$ cat src/rtl/imem_stream_loader_if.sv
// Byte-stream in / instruction-memory write port out, bundled for imem_stream_loader.
// slave = the loader, master = the stream source and memory side.
interface imem_stream_loader_if #(
  parameter int ADDRESS_WIDTH = 32,
  parameter int DATA_WIDTH    = 48
);
  localparam int LANES = DATA_WIDTH / 8;

  logic                     i_start;
  logic                     i_valid;
  logic [7:0]               i_data;
  logic                     o_ready;
  logic                     o_mea;
  logic [LANES-1:0]         o_wea;
  logic [ADDRESS_WIDTH-1:0] o_adra;
  logic [DATA_WIDTH-1:0]    o_da;
  logic                     o_busy;
  logic                     o_done;
  logic                     o_err;

  modport slave (
    input  i_start, i_valid, i_data,
    output o_ready, o_mea, o_wea, o_adra, o_da, o_busy, o_done, o_err
  );

  modport master (
    output i_start, i_valid, i_data,
    input  o_ready, o_mea, o_wea, o_adra, o_da, o_busy, o_done, o_err
  );
endinterface

$ cat src/rtl/imem_stream_loader.sv
// Packs a length-prefixed byte stream into instruction words on the imem write port.
// Optional IMEM_LOADER_CHECKSUM_EN: trailing XOR checksum byte after the payload.
module imem_stream_loader #(
  parameter int ADDRESS_WIDTH = 32,
  parameter int DATA_WIDTH    = 48,
  parameter int BASE_ADDR     = 0,
  parameter int MAX_BYTES     = 6144
) (
  input  logic                i_clk,
  input  logic                i_rst,
  imem_stream_loader_if.slave bus
);
  localparam int LANES  = DATA_WIDTH / 8;
  localparam int LANE_W = $clog2(LANES);

  typedef enum logic [2:0] {
    S_IDLE,
    S_LEN,
    S_DATA,
    S_WRITE,
    S_DONE
`ifdef IMEM_LOADER_CHECKSUM_EN
    , S_CSUM
`endif
  } state_t;

  state_t                   r_state;
  logic [31:0]              r_len;
  logic [1:0]               r_hdr;
  logic [31:0]              r_cnt;
  logic [LANE_W-1:0]        r_lane;
  logic [ADDRESS_WIDTH-1:0] r_adra;
  logic [DATA_WIDTH-1:0]    r_da;
  logic [LANES-1:0]         r_wea;
  logic                     r_mea;
  logic                     r_ready;
  logic                     r_busy;
  logic                     r_done;
  logic                     r_err;
`ifdef IMEM_LOADER_CHECKSUM_EN
  logic [7:0]               r_csum;
`endif

  logic        w_accept;
  logic [31:0] w_len_next;
  logic        w_last_byte;
  logic        w_lane_full;

  assign w_accept    = bus.i_valid && r_ready;
  assign w_len_next  = {bus.i_data, r_len[31:8]};
  assign w_last_byte = ((r_cnt + 32'd1) == r_len);
  assign w_lane_full = (r_lane == LANE_W'(LANES - 1));

  assign bus.o_ready = r_ready;
  assign bus.o_mea   = r_mea;
  assign bus.o_wea   = r_wea;
  assign bus.o_adra  = r_adra;
  assign bus.o_da    = r_da;
  assign bus.o_busy  = r_busy;
  assign bus.o_done  = r_done;
  assign bus.o_err   = r_err;

  always_ff @(posedge i_clk or posedge i_rst) begin
    if (i_rst) begin
      r_state <= S_IDLE;
      r_len   <= '0;
      r_hdr   <= '0;
      r_cnt   <= '0;
      r_lane  <= '0;
      r_adra  <= ADDRESS_WIDTH'(BASE_ADDR);
      r_da    <= '0;
      r_wea   <= '0;
      r_mea   <= 1'b0;
      r_ready <= 1'b0;
      r_busy  <= 1'b0;
      r_done  <= 1'b0;
      r_err   <= 1'b0;
`ifdef IMEM_LOADER_CHECKSUM_EN
      r_csum  <= '0;
`endif
    end else begin
      case (r_state)
        S_IDLE, S_DONE: begin
          if (bus.i_start) begin
            r_state <= S_LEN;
            r_ready <= 1'b1;
            r_busy  <= 1'b1;
            r_done  <= 1'b0;
            r_err   <= 1'b0;
            r_len   <= '0;
            r_hdr   <= '0;
            r_cnt   <= '0;
            r_lane  <= '0;
            r_adra  <= ADDRESS_WIDTH'(BASE_ADDR);
            r_da    <= '0;
            r_wea   <= '0;
`ifdef IMEM_LOADER_CHECKSUM_EN
            r_csum  <= '0;
`endif
          end
        end

        S_LEN: begin
          if (w_accept) begin
            r_len <= w_len_next;
            r_hdr <= r_hdr + 2'd1;
            if (r_hdr == 2'd3) begin
              if (w_len_next == 32'd0 || w_len_next > 32'(MAX_BYTES)) begin
                r_err   <= (w_len_next != 32'd0);
                r_state <= S_DONE;
                r_ready <= 1'b0;
                r_busy  <= 1'b0;
                r_done  <= 1'b1;
              end else begin
                r_state <= S_DATA;
              end
            end
          end
        end

        S_DATA: begin
          if (w_accept) begin
            for (int k = 0; k < LANES; k++) begin
              if (r_lane == LANE_W'(k)) begin
                r_da[k*8 +: 8] <= bus.i_data;
                r_wea[k]       <= 1'b1;
              end
            end
            r_lane <= r_lane + LANE_W'(1);
            r_cnt  <= r_cnt + 32'd1;
`ifdef IMEM_LOADER_CHECKSUM_EN
            r_csum <= r_csum ^ bus.i_data;
`endif
            if (w_lane_full || w_last_byte) begin
              r_state <= S_WRITE;
              r_ready <= 1'b0;
              r_mea   <= 1'b1;
            end
          end
        end

        S_WRITE: begin
          r_mea  <= 1'b0;
          r_da   <= '0;
          r_wea  <= '0;
          r_lane <= '0;
          r_adra <= r_adra + ADDRESS_WIDTH'(LANES);
          if (r_cnt != r_len) begin
            r_state <= S_DATA;
            r_ready <= 1'b1;
          end else begin
`ifdef IMEM_LOADER_CHECKSUM_EN
            r_state <= S_CSUM;
            r_ready <= 1'b1;
`else
            r_state <= S_DONE;
            r_busy  <= 1'b0;
            r_done  <= 1'b1;
`endif
          end
        end

`ifdef IMEM_LOADER_CHECKSUM_EN
        S_CSUM: begin
          if (w_accept) begin
            if (bus.i_data != r_csum) r_err <= 1'b1;
            r_state <= S_DONE;
            r_ready <= 1'b0;
            r_busy  <= 1'b0;
            r_done  <= 1'b1;
          end
        end
`endif

        default: begin
          r_state <= S_IDLE;
          r_ready <= 1'b0;
          r_mea   <= 1'b0;
        end
      endcase
    end
  end
endmodule
$ cat src/flat_wrapper.sv
// flat-port wrapper written by rule: the top's interface ports become plain ports
module imem_stream_loader_flat 
#(
  parameter int ADDRESS_WIDTH = 32,
  parameter int DATA_WIDTH    = 48,
  parameter int BASE_ADDR     = 0,
  parameter int MAX_BYTES     = 6144
)
  (i_clk, i_rst, bus_i_start, bus_i_valid, bus_i_data, bus_o_ready, bus_o_mea, bus_o_wea, bus_o_adra, bus_o_da, bus_o_busy, bus_o_done, bus_o_err);
  imem_stream_loader_if #(.ADDRESS_WIDTH(ADDRESS_WIDTH), .DATA_WIDTH(DATA_WIDTH)) bus_i ();
  input  logic i_clk;
  input  logic i_rst;
  input wire logic [$bits(bus_i.i_start)-1:0] bus_i_start;
  input wire logic [$bits(bus_i.i_valid)-1:0] bus_i_valid;
  input wire logic [$bits(bus_i.i_data)-1:0] bus_i_data;
  output wire logic [$bits(bus_i.o_ready)-1:0] bus_o_ready;
  output wire logic [$bits(bus_i.o_mea)-1:0] bus_o_mea;
  output wire logic [$bits(bus_i.o_wea)-1:0] bus_o_wea;
  output wire logic [$bits(bus_i.o_adra)-1:0] bus_o_adra;
  output wire logic [$bits(bus_i.o_da)-1:0] bus_o_da;
  output wire logic [$bits(bus_i.o_busy)-1:0] bus_o_busy;
  output wire logic [$bits(bus_i.o_done)-1:0] bus_o_done;
  output wire logic [$bits(bus_i.o_err)-1:0] bus_o_err;
  assign bus_i.i_start = bus_i_start;
  assign bus_i.i_valid = bus_i_valid;
  assign bus_i.i_data = bus_i_data;
  assign bus_o_ready = bus_i.o_ready;
  assign bus_o_mea = bus_i.o_mea;
  assign bus_o_wea = bus_i.o_wea;
  assign bus_o_adra = bus_i.o_adra;
  assign bus_o_da = bus_i.o_da;
  assign bus_o_busy = bus_i.o_busy;
  assign bus_o_done = bus_i.o_done;
  assign bus_o_err = bus_i.o_err;
  imem_stream_loader #(.ADDRESS_WIDTH(ADDRESS_WIDTH), .DATA_WIDTH(DATA_WIDTH), .BASE_ADDR(BASE_ADDR), .MAX_BYTES(MAX_BYTES)) u_core (.i_clk(i_clk), .i_rst(i_rst), .bus(bus_i));
endmodule
$ cat config.mk
export PLATFORM = ihp-sg13g2
export DESIGN_NAME = imem_stream_loader_flat
export DESIGN_NICKNAME = d
export VERILOG_FILES = /design/src/rtl/imem_stream_loader_if.sv /design/src/rtl/imem_stream_loader.sv /design/src/flat_wrapper.sv
export SDC_FILE = /design/constraint.sdc
export NUM_CORES = 1
export LEC_CHECK = 0
export BUFFER_PORTS_ARGS = -buffer_cell sg13g2_buf_2
export CAP_MARGIN = 0
export CORE_MARGIN = 20
export CORE_UTILIZATION = 35
export DETAILED_ROUTE_END_ITERATION = 8
export GPL_TIMING_DRIVEN = 0
export PLACE_DENSITY_LB_ADDON = 0.05
export SETUP_SLACK_MARGIN = 0.05
export SLEW_MARGIN = 20
export SYNTH_ARGS = -nofsm -noshare
export SYNTH_HDL_FRONTEND = slang
export SYNTH_SLANG_ARGS = --single-unit
$ cat constraint.sdc
create_clock -name i_clk -period 4.1 [get_ports i_clk]
set_input_delay 0.205 -clock i_clk [delete_from_list [all_inputs] [get_ports i_clk]]
set_output_delay 0.205 -clock i_clk [all_outputs]
set_load 0.1 [all_outputs]
Yosys cells after proc, flatten, opt, wreduce, memory -nomap -nowiden
Cells that the tools add are included.
{ "op_classes": {"n_addsub": 4, "multipliers": 0, "n_div": 0, "order_cmp": 1, "eq_ne": 26, "shifts": 0, "mux": 61, "n_bitwise": 1, "reduce_logical": 29} }
{ "ops": {"columns": ["cell", "count"], "rows": [
  ["case mux 32 bit (2 select lines)", 3],
  ["case mux 48 bit (3 select lines)", 1],
  ["2-to-1 mux 32 bit", 3],
  ["2-to-1 mux 48 bit", 2],
  ["2-to-1 mux 8 bit", 6],
  ["adder 32 x 1 -> 32 bit (second input constant)", 1],
  ["adder 32 x 3 -> 32 bit (second input constant)", 1],
  ["equality test 32 bit", 1],
  ["greater-than comparator 32 x 13 -> 1 bit (second input constant)", 1],
  ["logical NOT 32 bit", 1],
  ["!= test 32 bit", 1],
  ["nonzero test 32 bit", 1],
  ["2-to-1 mux 3 bit", 9],
  ["2-to-1 mux 1 bit", 24],
  ["!= test 2 x 1 -> 1 bit (second input constant)", 12],
  ["AND reduction 4 bit", 6],
  ["case mux 6 bit (3 select lines)", 1],
  ["equality test 3 x 2 -> 1 bit (second input constant)", 4],
  ["2-to-1 mux 6 bit", 2],
  ["case mux 3 bit (4 select lines)", 1],
  ["AND reduction 3 bit", 4],
  ["AND reduction 5 bit", 2],
  ["equality test 3 bit (second input constant)", 3],
  ["case mux 3 bit (3 select lines)", 1],
  ["21 further kinds", 31]
]} }
{ "totals": {"ff_bits": 163, "latch_bits": 0, "mem_bits_rw": 0, "rom_bits": 0, "output_inout_bits": 91, "mem_count": 0} }

Logic depth before layout (Yosys ltp)
Gate-level depths: netlist of the first run.
{ "logic_depth": {"depth_word": 6, "depth_mapped": 11, "mapped_depth_nobuf": 8} }

Least setup slack after synthesis of the first run
Ideal clock, no wire load.
{ "synth_timing": {"path_type": "register to register", "from": "register u_core.r_adra[1] (netlist: u_core.bus.o_adra[1])", "to": "register u_core.r_adra[31] (netlist: u_core.bus.o_adra[31])", "arrival_time_ns": 1.869, "path_slack_ns": 2.115, "path_stages_with_launch": 11, "path_buffers": 2, "period_less_slack_ns": 1.985, "path_cell_list": "dfrbpq_1 -> o21ai_1 -> nor4_2 -> nand4_1 -> buf_4 -> nor3_2 -> and3_1 -> buf_8 -> nand4_1 -> mux2_1 -> inv_2"} }
{ "synth_via": {"elab_chain_cells": 2} }
{ "synth_lines": {"columns": ["item", "line_no", "text"], "rows": [
  ["start: declaration", "imem_stream_loader.sv:32", "logic [ADDRESS_WIDTH-1:0] r_adra;"],
  ["start signal: assignment", "imem_stream_loader.sv:70", "r_adra <= ADDRESS_WIDTH'(BASE_ADDR);"],
  ["start signal: assignment", "imem_stream_loader.sv:94", "r_adra <= ADDRESS_WIDTH'(BASE_ADDR);"],
  ["start signal: assignment", "imem_stream_loader.sv:147", "r_adra <= r_adra + ADDRESS_WIDTH'(LANES);"],
  ["adder 32 x 3 -> 32 bit", "imem_stream_loader.sv:147", null],
  ["case mux 32 bit (2 select lines)", "imem_stream_loader.sv:82", "case (r_state)"]
]} }
No other way between the ends.
A chain may end at the register's enable or synchronous reset.

Worst setup path in the final report of the first run
{ "layout_timing": {"from": "register u_core.r_cnt[6]", "to": "register u_core.r_mea (netlist: u_core.bus.o_mea)"} }
{ "layout_via": {"elab_chain_cells": 5} }
{ "layout_lines": {"columns": ["item", "line_no", "text"], "rows": [
  ["start: declaration", "imem_stream_loader.sv:30", "logic [31:0] r_cnt;"],
  ["start signal: assignment", "imem_stream_loader.sv:130", "r_cnt <= r_cnt + 32'd1;"],
  ["adder 32 x 1 -> 32 bit", "imem_stream_loader.sv:51", "assign w_last_byte = ((r_cnt + 32'd1) == r_len);"],
  ["equality test 32 bit", "imem_stream_loader.sv:51", null],
  ["logical OR 1 bit", "imem_stream_loader.sv:134", "if (w_lane_full || w_last_byte) begin"],
  ["!= test 2 x 1 -> 1 bit (no line)", null, null],
  ["AND reduction 3 bit (no line)", null, null],
  ["end signal: assignment", "imem_stream_loader.sv:73", "r_mea <= 1'b0;"],
  ["end signal: assignment", "imem_stream_loader.sv:137", "r_mea <= 1'b1;"],
  ["end signal: assignment", "imem_stream_loader.sv:143", "r_mea <= 1'b0;"],
  ["end: declaration", "imem_stream_loader.sv:35", "logic r_mea;"]
]} }
No other way between the ends.

==> results.sh, run 1 <==
export IMPL_clock_tree_buffer_depth=3
export IMPL_share_of_yosys_cell_area_claimed_by_the_top_area_cell_type=0.495
export IMPL_mostFrequentLayoutCell="dfrbpq_1"
export IMPL_final_core_util=0.427
export IMPL_grt_ovfl_total=0
export IMPL_cts_setup_buffers=0
export IMPL_die_area_mm2=0.0646
export IMPL_detail_route_iter0_violations=305
export IMPL_critical_path_max_stage_delay_ns=0.37
export IMPL_grt_pass1_vias=8104
export IMPL_crit_family="simple AND/OR/NAND/NOR gates"
export IMPL_required_ns=4.33
export IMPL_mappedNetlistArea_mm2=0.0160
export IMPL_fmax_ghz=0.371
export IMPL_worstMarginPinSlew_ns=0.372
export IMPL_timing_final_max_slew_violations=0
export IMPL_io_pins=103
export IMPL_timing_setup_tns_ns=0
export IMPL_grt_pass1_wl_mm=59.7
export IMPL_run_status="complete, but fails checks"
export IMPL_cpMaxStageDelayCell="nor4_2"
export IMPL_max_cap_violations=0
export IMPL_yosys_area_top_type="dfrbpq_1"
export IMPL_clock_tree_root_cell="buf_8"
export IMPL_post_drt_wl_per_cell_um=32.6
export IMPL_cts_tree="done"
export IMPL_level_count_of_the_clock_h_tree=5
export IMPL_mostFrequentLayoutCells="162 x dfrbpq_1, 148 x buf_1, 115 x o21ai_1, 113 x nand2_1, 109 x buf_2"
export IMPL_timing_critical_path_cells="buf_8 > buf_1 > nand4_1 > nor4_2 > buf_8 > buf_1 > nand3b_1 > a221oi_1 > nand4_1 > nor4_2 > a21oi_2 > o21ai_1"
export IMPL_min_delay_start="bus_i_data[7]"
export IMPL_std_cell_rows=55
export IMPL_crit_path_max_fanout=8
export IMPL_timing_final_hold_violations=0
export IMPL_cts_hold_buffers=0
export IMPL_power_net_switching_mw=1.18
export IMPL_p_leak_nw=1690
export IMPL_tritoncts_num_buffers=49
export IMPL_switching_share=0.240
export IMPL_worst_endpoint_arrival_ns=2.92
export IMPL_final_net_count=1233
export IMPL_timing_critical_path_from="u_core.r_cnt[6]"
export IMPL_synth_simple_gate_area_share=0.224
export IMPL_die_height_um=254
export IMPL_gp_routability_congestion=0.519
export IMPL_synthXorXnorAreaFrac=0.0452
export IMPL_num_antenna_cells=0
export IMPL_syn_mean_instance_area_um2=16.0
export IMPL_synth_compound_gate_area_share=0.117
export IMPL_finClkSkew_ns=0.0209
export IMPL_setup_worst_path_end_class="flop"
export IMPL_power_ir_vdd_worst_mv=3.51
export IMPL_timing_final_ws_setup_ns=1.41
export IMPL_rsz0062_at_grt="false"
export IMPL_worst_rel_slew_slack=0.852
export IMPL_global_routing_usage_summed_across_all_routing_layers=0.0813
export IMPL_synth_cell_types=34
export IMPL_power_report_internal_total_mw=3.75
export IMPL_cts_repair_resized=0
export IMPL_postSynthRegisterBits=162
export IMPL_post_drt_via_cell_ratio=6.28
export IMPL_post_route_min_period_ns=2.69
export IMPL_drt_pass1_iterations=4
export IMPL_pwr_density_cell_mw_per_mm2=261
export IMPL_ys_warn_count=1
export IMPL_worst_setup_path_type="flop to flop"
export IMPL_drive_above_1_share=0.144
export IMPL_start_util=0.361
export IMPL_grt_max_degree=17
export IMPL_combPwrFrac=0.173
export IMPL_placement_io_buffers=94
export IMPL_setup_viol=0
export IMPL_kind_of_launch_point_of_the_worst_setup_path="flop"
export IMPL_tapCellCount=0
export IMPL_post_synth_main_area_contributors="dfrbpq_1 49%, o21ai_1 6.5%, nand2_1 5.1%, mux2_1 4.2%, buf_1 3.4%"
export IMPL_die_width_um=254
export IMPL_place_detailed_hpwl_mm=30.7
export IMPL_worst_hold_path_type="primary input to flop"
export IMPL_grt_antenna_before_repair=0
export IMPL_power_share_sequential=0.481
export IMPL_synth_comb_area_leader="simple AND/OR/NAND/NOR gates"
export IMPL_yosysSeqAreaShare=0.495
export IMPL_area_growth_syn_to_layout_pct=18.1
export IMPL_post_synth_inst_count=1003
export IMPL_violated_checks="fanout limit"
export IMPL_synth_net_count=1015
export IMPL_remaining_antenna_violation_count_after_routing=0
export IMPL_synthMuxAreaShare=0.0418
export IMPL_cts_num_sinks=162
export IMPL_drc_errors=0
export IMPL_power_frac_clock=0.347
export IMPL_dr_total_vias=7663
export IMPL_rrSetupSlack_ns=1.41
export IMPL_fill_cells=2764
export IMPL_synthFlopType="dfrbpq_1"
export IMPL_timing_rr_start="u_core.r_cnt[6]"
export IMPL_fanout_violations=1
export IMPL_preCtsSetupSlack_ns=1.44
export IMPL_worst_path_buf_inv=4
export IMPL_postRouteWirelength_mm=39.8
export IMPL_coreArea_mm2=0.0444
export IMPL_clk_transition_reported_paths_ns=0.03
export IMPL_min_period_over_period=0.657
export IMPL_clock_latency_ns=0.38
export IMPL_total_power_mw=4.94
[kinds of logic (layout without fill, tap and decap cells)]
group	count (synthesis)	count (layout)
DFF	162	162
other	1	1
and+or+nand+nor	396	396
muxes	37	37
buffers and inverters	163	381
AOI/OAI and AO/OA	194	194
xor gates and xnor gates	50	50
[path summary, 6_finish.rpt]
kind / cells past startpoint / end
worst min register to register: 2 / u_core.bus.o_wea[5]
worst max register to register: 12 / u_core.bus.o_mea
worst max-delay path: 12 / u_core.bus.o_mea
max in group asynchronous: 7 / u_core.r_lane[2]
worst min-delay path: 3 / u_core.bus.o_da[23]
min in group asynchronous: 4 / u_core.r_lane[1]
[tightest hold or removal path: cells and delay by family]
| kind | cells | cell delay [ns] |
|---|---|---|
| compound gates | 1 | 0.04 |
| buf+inv | 1 | 0.09 |
| simple gates | 1 | 0.05 |
[metal layers]
metal | routed length, um | GRT usage | share of wire
Metal5 | 0 | 0 | 0
Metal4 | 967 | 0 | 0.024
Metal3 | 18200 | 0.134 | 0.46
Metal2 | 20700 | 0.198 | 0.52
[registers in the layout (all words and copies together) (netlist names), 2 cells and up]
register / cells
u_core.r_state: 3
u_core.bus.o_wea: 6
u_core.r_len: 32
u_core.r_lane: 3
u_core.r_cnt: 32
u_core.bus.o_da: 48
u_core.r_hdr: 2
u_core.bus.o_adra: 31
[power by group through the flow]
stage / Sequential, mW / Clock (mW) / Combinational, mW
after floorplan: 2.46 / 0 / 0.507
after global placement: 2.42 / 0 / 0.803
after detailed placement: 2.39 / 0 / 0.852
after CTS: 2.37 / 1.73 / 0.858
after global routing: 2.38 / 1.80 / 0.943
final: 2.37 / 1.71 / 0.852
[final cells by class]
class / count / area, um2 / area share
plain buffers: 100 / 889 / 0.0469
clock inverters: 2 / 10.9 / 0.000575
flip-flops and latches: 162 / 7940 / 0.419
repair buffers: 167 / 1380 / 0.0730
clock buffers: 49 / 1500 / 0.0794
inverters: 63 / 345 / 0.0182
tie cells: 1 / 7.26 / 0.000383
multi-input cells: 677 / 6870 / 0.363
[cells in the mapped netlist, types with 2 or more instances]
cell type / instances
dfrbpq_1: 162
o21ai_1: 115
nand2_1: 113
buf_1: 75
inv_1: 62
nand3_1: 53
nor2_1: 48
nand4_1: 40
mux2_1: 37
a21oi_1: 36
xnor2_1: 35
and2_1: 31
a22oi_1: 25
nand2b_1: 21
nor3_1: 21
a21o_1: 15
buf_2: 15
xor2_1: 15
nor2b_1: 13
nor4_1: 13
and3_1: 11
and4_1: 9
buf_8: 7
nand3b_1: 7
or2_1: 5
or4_1: 4
buf_4: 3
nor3_2: 3
nor4_2: 3
a221oi_1: 2
[metrics by stage]
stage,instance area (um2),hold WS (ns),cells
after CTS,18900,0.0216,1221
final,18900,0.0407,1221
after global placement,16900,0.288,1097
after detailed placement,17400,0.287,1170
after floorplan,16000,0.280,1003
after global routing,18900,0.0126,1221
Power figures use the tool's default switching activity.
==> inputs of run 2 (changes only) <==
- clock period: 4.1 -> 2.5 ns (I/O delays scaled with it)
==> run 2 against run 1 <==
  * The run still ends with fanout limit unresolved
  * Hold slack got worse by 0.00058 ns
  * Maximum frequency rose by 20%
  * Die area did not move
  * Largest cell class unchanged
==> results.sh, run 2 (synthesized netlist as in run 1, its figures left out) <==
export IMPL_cts_tree="done"
export IMPL_preCtsSetupSlack_ns=-0.195
export IMPL_grt_pass1_vias=8255
export IMPL_placed_area_mm2=0.0174
export IMPL_grt_ovfl_total=0
export IMPL_fmax_ghz=0.447
export IMPL_kind_of_launch_point_of_the_worst_setup_path="flop"
export IMPL_max_reg_flops=48
export IMPL_clock_tree_root_cell="buf_8"
export IMPL_post_drt_wl_per_cell_um=32.2
export IMPL_power_ir_vdd_worst_mv=12.7
export IMPL_grt_pass1_wl_mm=60.0
export IMPL_die_area_mm2=0.0646
export IMPL_required_ns=2.73
export IMPL_run_status="complete, but fails checks"
export IMPL_clock_latency_ns=0.38
export IMPL_grt_antenna_before_repair=0
export IMPL_clk_transition_reported_paths_ns=0.03
export IMPL_drt_pass1_iterations=4
export IMPL_max_cap_violations=0
export IMPL_level_count_of_the_clock_h_tree=5
export IMPL_total_power_mw=8.11
export IMPL_clock_tree_buffer_depth=3
export IMPL_grt_max_degree=17
export IMPL_post_route_min_period_ns=2.24
export IMPL_p_leak_nw=1680
export IMPL_std_cell_rows=55
export IMPL_grt_busiest_layer="Metal2"
export IMPL_r2r_end="u_core.bus.o_mea"
export IMPL_postRouteWirelength_mm=39.7
export IMPL_mostFrequentLayoutCells="162 x dfrbpq_1, 149 x buf_1, 116 x buf_2, 115 x o21ai_1, 112 x nand2_1"
export IMPL_holdPathEnd="u_core.r_len[24]"
export IMPL_finClkSkew_ns=0.00931
export IMPL_timing_final_hold_violations=0
export IMPL_drc_errors=0
export IMPL_area_growth_syn_to_layout_pct=18.7
export IMPL_metal4_resource_use_gr=0.00120
export IMPL_tritoncts_num_buffers=49
export IMPL_worstMarginPinSlew_ns=0.391
export IMPL_grt_use_metal3=0.137
export IMPL_io_pins=103
export IMPL_gp_routability_congestion=0.518
export IMPL_dr_total_vias=7804
export IMPL_timing_setup_tns_ns=0
export IMPL_setup_worst_path_end_class="flop"
export IMPL_coreArea_mm2=0.0444
export IMPL_final_net_count=1243
export IMPL_num_antenna_cells=0
export IMPL_number_of_instances_on_the_worst_hold_path=3
export IMPL_placement_io_buffers=94
export IMPL_violated_checks="fanout limit"
export IMPL_remaining_antenna_violation_count_after_routing=0
export IMPL_timing_reg2reg_worst_path_depth=13
export IMPL_die_height_um=254
export IMPL_place_detailed_hpwl_mm=30.4
export IMPL_rsz0062_at_grt="false"
export IMPL_detail_route_iter0_violations=364
export IMPL_global_routing_usage_summed_across_all_routing_layers=0.0815
export IMPL_timing_rr_start="u_core.r_cnt[6]"
export IMPL_use_metal2=0.193
export IMPL_min_delay_start="bus_i_data[0]"
export IMPL_rrSetupSlack_ns=0.26
export IMPL_worst_rel_slew_slack=0.844
export IMPL_fin_area_mm2=0.0191
export IMPL_tapCellCount=0
export IMPL_setup_viol=0
export IMPL_die_width_um=254
export IMPL_timing_final_ws_setup_ns=0.263
export IMPL_worst_endpoint_arrival_ns=2.47
export IMPL_cts_num_sinks=162
export IMPL_crit_path_max_fanout=8
export IMPL_mostFrequentLayoutCell="dfrbpq_1"
export IMPL_pwr_density_cell_mw_per_mm2=426
export IMPL_timing_final_max_slew_violations=0
export IMPL_drive_above_1_share=0.150
export IMPL_worst_setup_path_type="flop to flop"
export IMPL_fanout_violations=1
export IMPL_post_drt_via_cell_ratio=6.34
export IMPL_min_period_over_period=0.895
export IMPL_worst_hold_path_type="primary input to flop"
export IMPL_start_util=0.361
## run 2: cell types whose count changed in the layout (fill, tap and decap cells not counted), sizes merged
| cell | before | now |
|---|---|---|
| buf | 316 | 324 |
| dlygate4sd3 | 0 | 2 |
## run 2: power by group
part	internal, mW	total, mW	switching [mW]
Clock	1.90	2.82	0.920
Sequential	3.78	3.89	0.119
Combinational	0.474	1.40	0.921
Total	6.15	8.11	1.96
## run 2: cell type report
type                            instances  area, um2
Tie cell                                1       7.26
Clock buffer                           49       1500
Buffer                                100        889
Inverter                               63        347
Clock inverter                          2       10.9
Sequential cell                       162       7940
Fill cell                            2763      25400
Timing Repair Buffer                  177       1490
Multi-Input combinational cell        677       6870
## run 2: per-stage QoR
| step | hold WS, ns | instances | utilization |
|---|---|---|---|
| after floorplan | 0.221 | 1003 | - |
| after global placement | 0.275 | 1097 | 0.381 |
| after detailed placement | 0.273 | 1170 | 0.393 |
| after CTS | 0.0215 | 1226 | 0.428 |
| after global routing | 0.0322 | 1231 | 0.429 |
| final | 0.0401 | 1231 | 0.429 |
## run 2: worst max path at each step
stage	start	end	slack (ns)
5_1_grt	u_core.r_cnt[0]	u_core.r_state[0]	0.08
2_1_floorplan	u_core.bus.o_adra[1]	u_core.bus.o_adra[31]	0.52
3_3_place_gp	i_rst	u_core.r_cnt[17]	-0.06
4_1_cts	u_core.r_state[0]	u_core.r_cnt[25]	0.09
3_5_place_dp	u_core.r_cnt[6]	u_core.r_state[0]	-0.20
6_report	u_core.r_cnt[6]	u_core.bus.o_mea	0.26
## run 2: timing repair
item,in CTS,in global routing
hold buffers,2,0
pin swaps,2,5
gates resized for setup,1,5
endpoints found under the setup margin,10,11
setup buffers,3,5
hold endpoints to repair,3,0
## run 2: worst max-delay path, cell delays in order (launching register included)
cell and delay, ns:
dfrbpq_1 0.18, buf_8 0.07, buf_2 0.13, and4_1 0.18
buf_1 0.13, nand4_1 0.14, buf_2 0.13, buf_1 0.17
nor3_2 0.15, xor2_1 0.14, nand4_1 0.15, nor4_2 0.26
a21oi_2 0.15, o21ai_1 0.11
## run 2: metal layers
| metal | routed length (um) | vias up |
|---|---|---|
| Metal5 | 0 | - |
| Metal4 | 893 | 0 |
| Metal3 | 18600 | 117 |
| Metal2 | 20100 | 3693 |
| Metal1 | - | 3994 |
==> inputs of run 3 (changes only) <==
- BUFFER_PORTS_ARGS: -buffer_cell sg13g2_buf_2 -> default
- DONT_BUFFER_PORTS: default -> 1
==> run 3 against run 2 <==
  * Largest cell class unchanged
  * Sequential power up 4%
  * Sequential share of layout area up 1.9 points
  * Routed wire length up 0.44%
  * Largest power group unchanged
  * Cell area down 4.4%
  * First-iteration DRC count down 18%
  * The flow still finishes with violations (fanout limit)
  * Critical path depth down 1
  * Register-to-register slack worse by 0.09 ns
  * Clock skew down 0.0029 ns
  * Power down 0.51%
  * Setup slack worse by 0.087 ns
==> results.sh, run 3 (synthesized netlist as in run 1, its figures left out) <==
export IMPL_post_drt_wl_per_cell_um=35.0
export IMPL_metal2_wirelength_mm=20.6
export IMPL_switching_share=0.240
export IMPL_metal3_wirelength_mm=18.3
export IMPL_fin_area_mm2=0.0182
export IMPL_drt_pass1_iterations=5
export IMPL_max_reg_flops=48
export IMPL_die_area_mm2=0.0646
export IMPL_timing_rr_start="u_core.r_cnt[6]"
export IMPL_coreArea_mm2=0.0444
export IMPL_power_share_sequential=0.500
export IMPL_power_ir_vdd_worst_mv=21.8
export IMPL_max_cap_violations=0
export IMPL_worst_hold_path_type="primary input to flop"
export IMPL_required_ns=2.73
export IMPL_dr_total_vias=7386
export IMPL_std_cell_rows=55
export IMPL_combPwrFrac=0.154
export IMPL_gp_routability_congestion=0.513
export IMPL_p_leak_nw=1730
export IMPL_grt_max_degree=17
export IMPL_fmax_ghz=0.430
export IMPL_timing_final_max_slew_violations=0
export IMPL_clock_tree_root_cell="buf_8"
export IMPL_setup_worst_path_end_class="flop"
export IMPL_worst_endpoint_arrival_ns=2.55
export IMPL_cts_tree="done"
export IMPL_run_status="complete, but fails checks"
export IMPL_timing_final_hold_violations=0
export IMPL_start_util=0.361
export IMPL_min_period_over_period=0.930
export IMPL_worst_setup_path_type="flop to flop"
export IMPL_crit_path_max_fanout=8
export IMPL_detail_route_iter0_violations=297
export IMPL_final_net_count=1150
export IMPL_tritoncts_num_buffers=49
export IMPL_area_growth_syn_to_layout_pct=13.5
export IMPL_fill_cells=2771
export IMPL_topRoutingLayerUsed="Metal4"
export IMPL_finClkSkew_ns=0.00639
export IMPL_timing_final_ws_setup_ns=0.176
export IMPL_placement_io_buffers=0
export IMPL_worst_rel_slew_slack=0.785
export IMPL_drc_errors=0
export IMPL_num_antenna_cells=0
export IMPL_io_pins=103
export IMPL_min_delay_start="bus_i_data[2]"
export IMPL_placed_area_mm2=0.0166
export IMPL_clk_transition_reported_paths_ns=0.03
export IMPL_setup_viol=0
export IMPL_metal4RoutedLength_um=960
export IMPL_global_routing_usage_summed_across_all_routing_layers=0.0814
export IMPL_level_count_of_the_clock_h_tree=5
export IMPL_die_width_um=254
export IMPL_violated_checks="fanout limit"
export IMPL_worstMarginPinSlew_ns=0.539
export IMPL_place_detailed_hpwl_mm=30.6
export IMPL_grt_antenna_before_repair=0
export IMPL_grt_pass1_vias=7699
export IMPL_tapCellCount=0
export IMPL_mostFrequentLayoutCells="162 x dfrbpq_1, 149 x buf_1, 115 x o21ai_1, 112 x nand2_1, 63 x inv_1"
export IMPL_cts_num_sinks=162
export IMPL_clock_tree_buffer_depth=3
export IMPL_grt_ovfl_total=0
export IMPL_kind_of_launch_point_of_the_worst_setup_path="flop"
export IMPL_drive_above_1_share=0.0808
export IMPL_power_frac_clock=0.346
export IMPL_fanout_violations=1
export IMPL_postRouteWirelength_mm=39.9
export IMPL_rsz0062_at_grt="false"
export IMPL_grt_pass1_wl_mm=59.2
export IMPL_preCtsSetupSlack_ns=-0.182
export IMPL_post_drt_via_cell_ratio=6.49
export IMPL_clock_latency_ns=0.37
export IMPL_timing_critical_path_from="u_core.r_cnt[6]"
export IMPL_remaining_antenna_violation_count_after_routing=0
export IMPL_power_report_internal_total_mw=6.13
export IMPL_post_route_min_period_ns=2.32
export IMPL_die_height_um=254
export IMPL_mostFrequentLayoutCell="dfrbpq_1"
export IMPL_power_net_switching_mw=1.94
export IMPL_pwr_density_cell_mw_per_mm2=443
run 3: changes by cell type in the layout (fill, tap and decap cells not counted):
| cell | before | now |
|---|---|---|
| buf_2 | 116 | 23 |
run 3: path summary, 6_finish.rpt:
path | to | slack [ns] | cells after the start
min in group asynchronous | u_core.r_state[1] | 0.09 | 2
worst max register to register | u_core.r_state[0] | 0.18 | 12
worst min-delay path | u_core.r_len[26] | 0.04 | 3
max in group asynchronous | u_core.bus.o_da[24] | 1.51 | 6
worst min register to register | u_core.r_len[1] | 0.32 | 2
worst max-delay path | u_core.r_state[0] | 0.18 | 12
run 3: what timing repair did:
action	CTS	global route
resized for setup	2	6
hold endpoints to repair	3	0
hold buffers	2	0
setup endpoints to repair	10	10
setup buffers	2	6
pin swaps	4	6
run 3: area by class of cell:
type                       count  area [um2]  area share
inverter                      63         347      0.0190
clock inverter                 2        10.9    0.000598
buffer                       100         889      0.0488
sequential                   162        7940       0.436
tie                            1        7.26    0.000399
multi-input combinational    677        6870       0.377
clock buffer                  49        1500      0.0826
timing repair buffer          84         642      0.0353
run 3: through the flow:
stage / setup TNS (ns) / utilization / hold WS [ns] / power (mW) / std cells
after floorplan: 0 / - / 0.221 / 4.85 / 1003
after global placement: 0 / 0.361 / 0.236 / 5.24 / 1003
after detailed placement: -1.15 / 0.373 / 0.237 / 5.31 / 1077
after CTS: 0 / 0.409 / 0.0143 / 8.12 / 1132
after global routing: 0 / 0.410 / 0.0133 / 8.38 / 1138
final: 0 / 0.410 / 0.0404 / 8.07 / 1138
run 3: worst max-delay path, stage by stage, from the launching register on:
cell and delay, ns:
dfrbpq_1 0.18, buf_8 0.07, buf_2 0.13, nand4_1 0.20, nor4_2 0.25, buf_8 0.14, buf_2 0.13, nand3b_1 0.11
a221oi_1 0.18, nand4_1 0.22, nor4_2 0.28, a21oi_2 0.17, o21ai_1 0.12
run 3: power by group through the flow:
stage	clock (mW)	sequential [mW]	combinational, mW
2_1_floorplan	0	4.02	0.831
6_report	2.79	4.03	1.24
3_3_place_gp	0	4.09	1.15
4_1_cts	2.83	4.04	1.25
3_5_place_dp	0	4.07	1.24
5_1_grt	2.95	4.06	1.37
run 3: metal layers:
| layer | track usage | up-vias |
|---|---|---|
| Metal1 | - | 3813 |
| Metal2 | 0.196 | 3453 |
| Metal3 | 0.134 | 120 |
| Metal4 | 0.00161 | 0 |
| Metal5 | 0 | - |
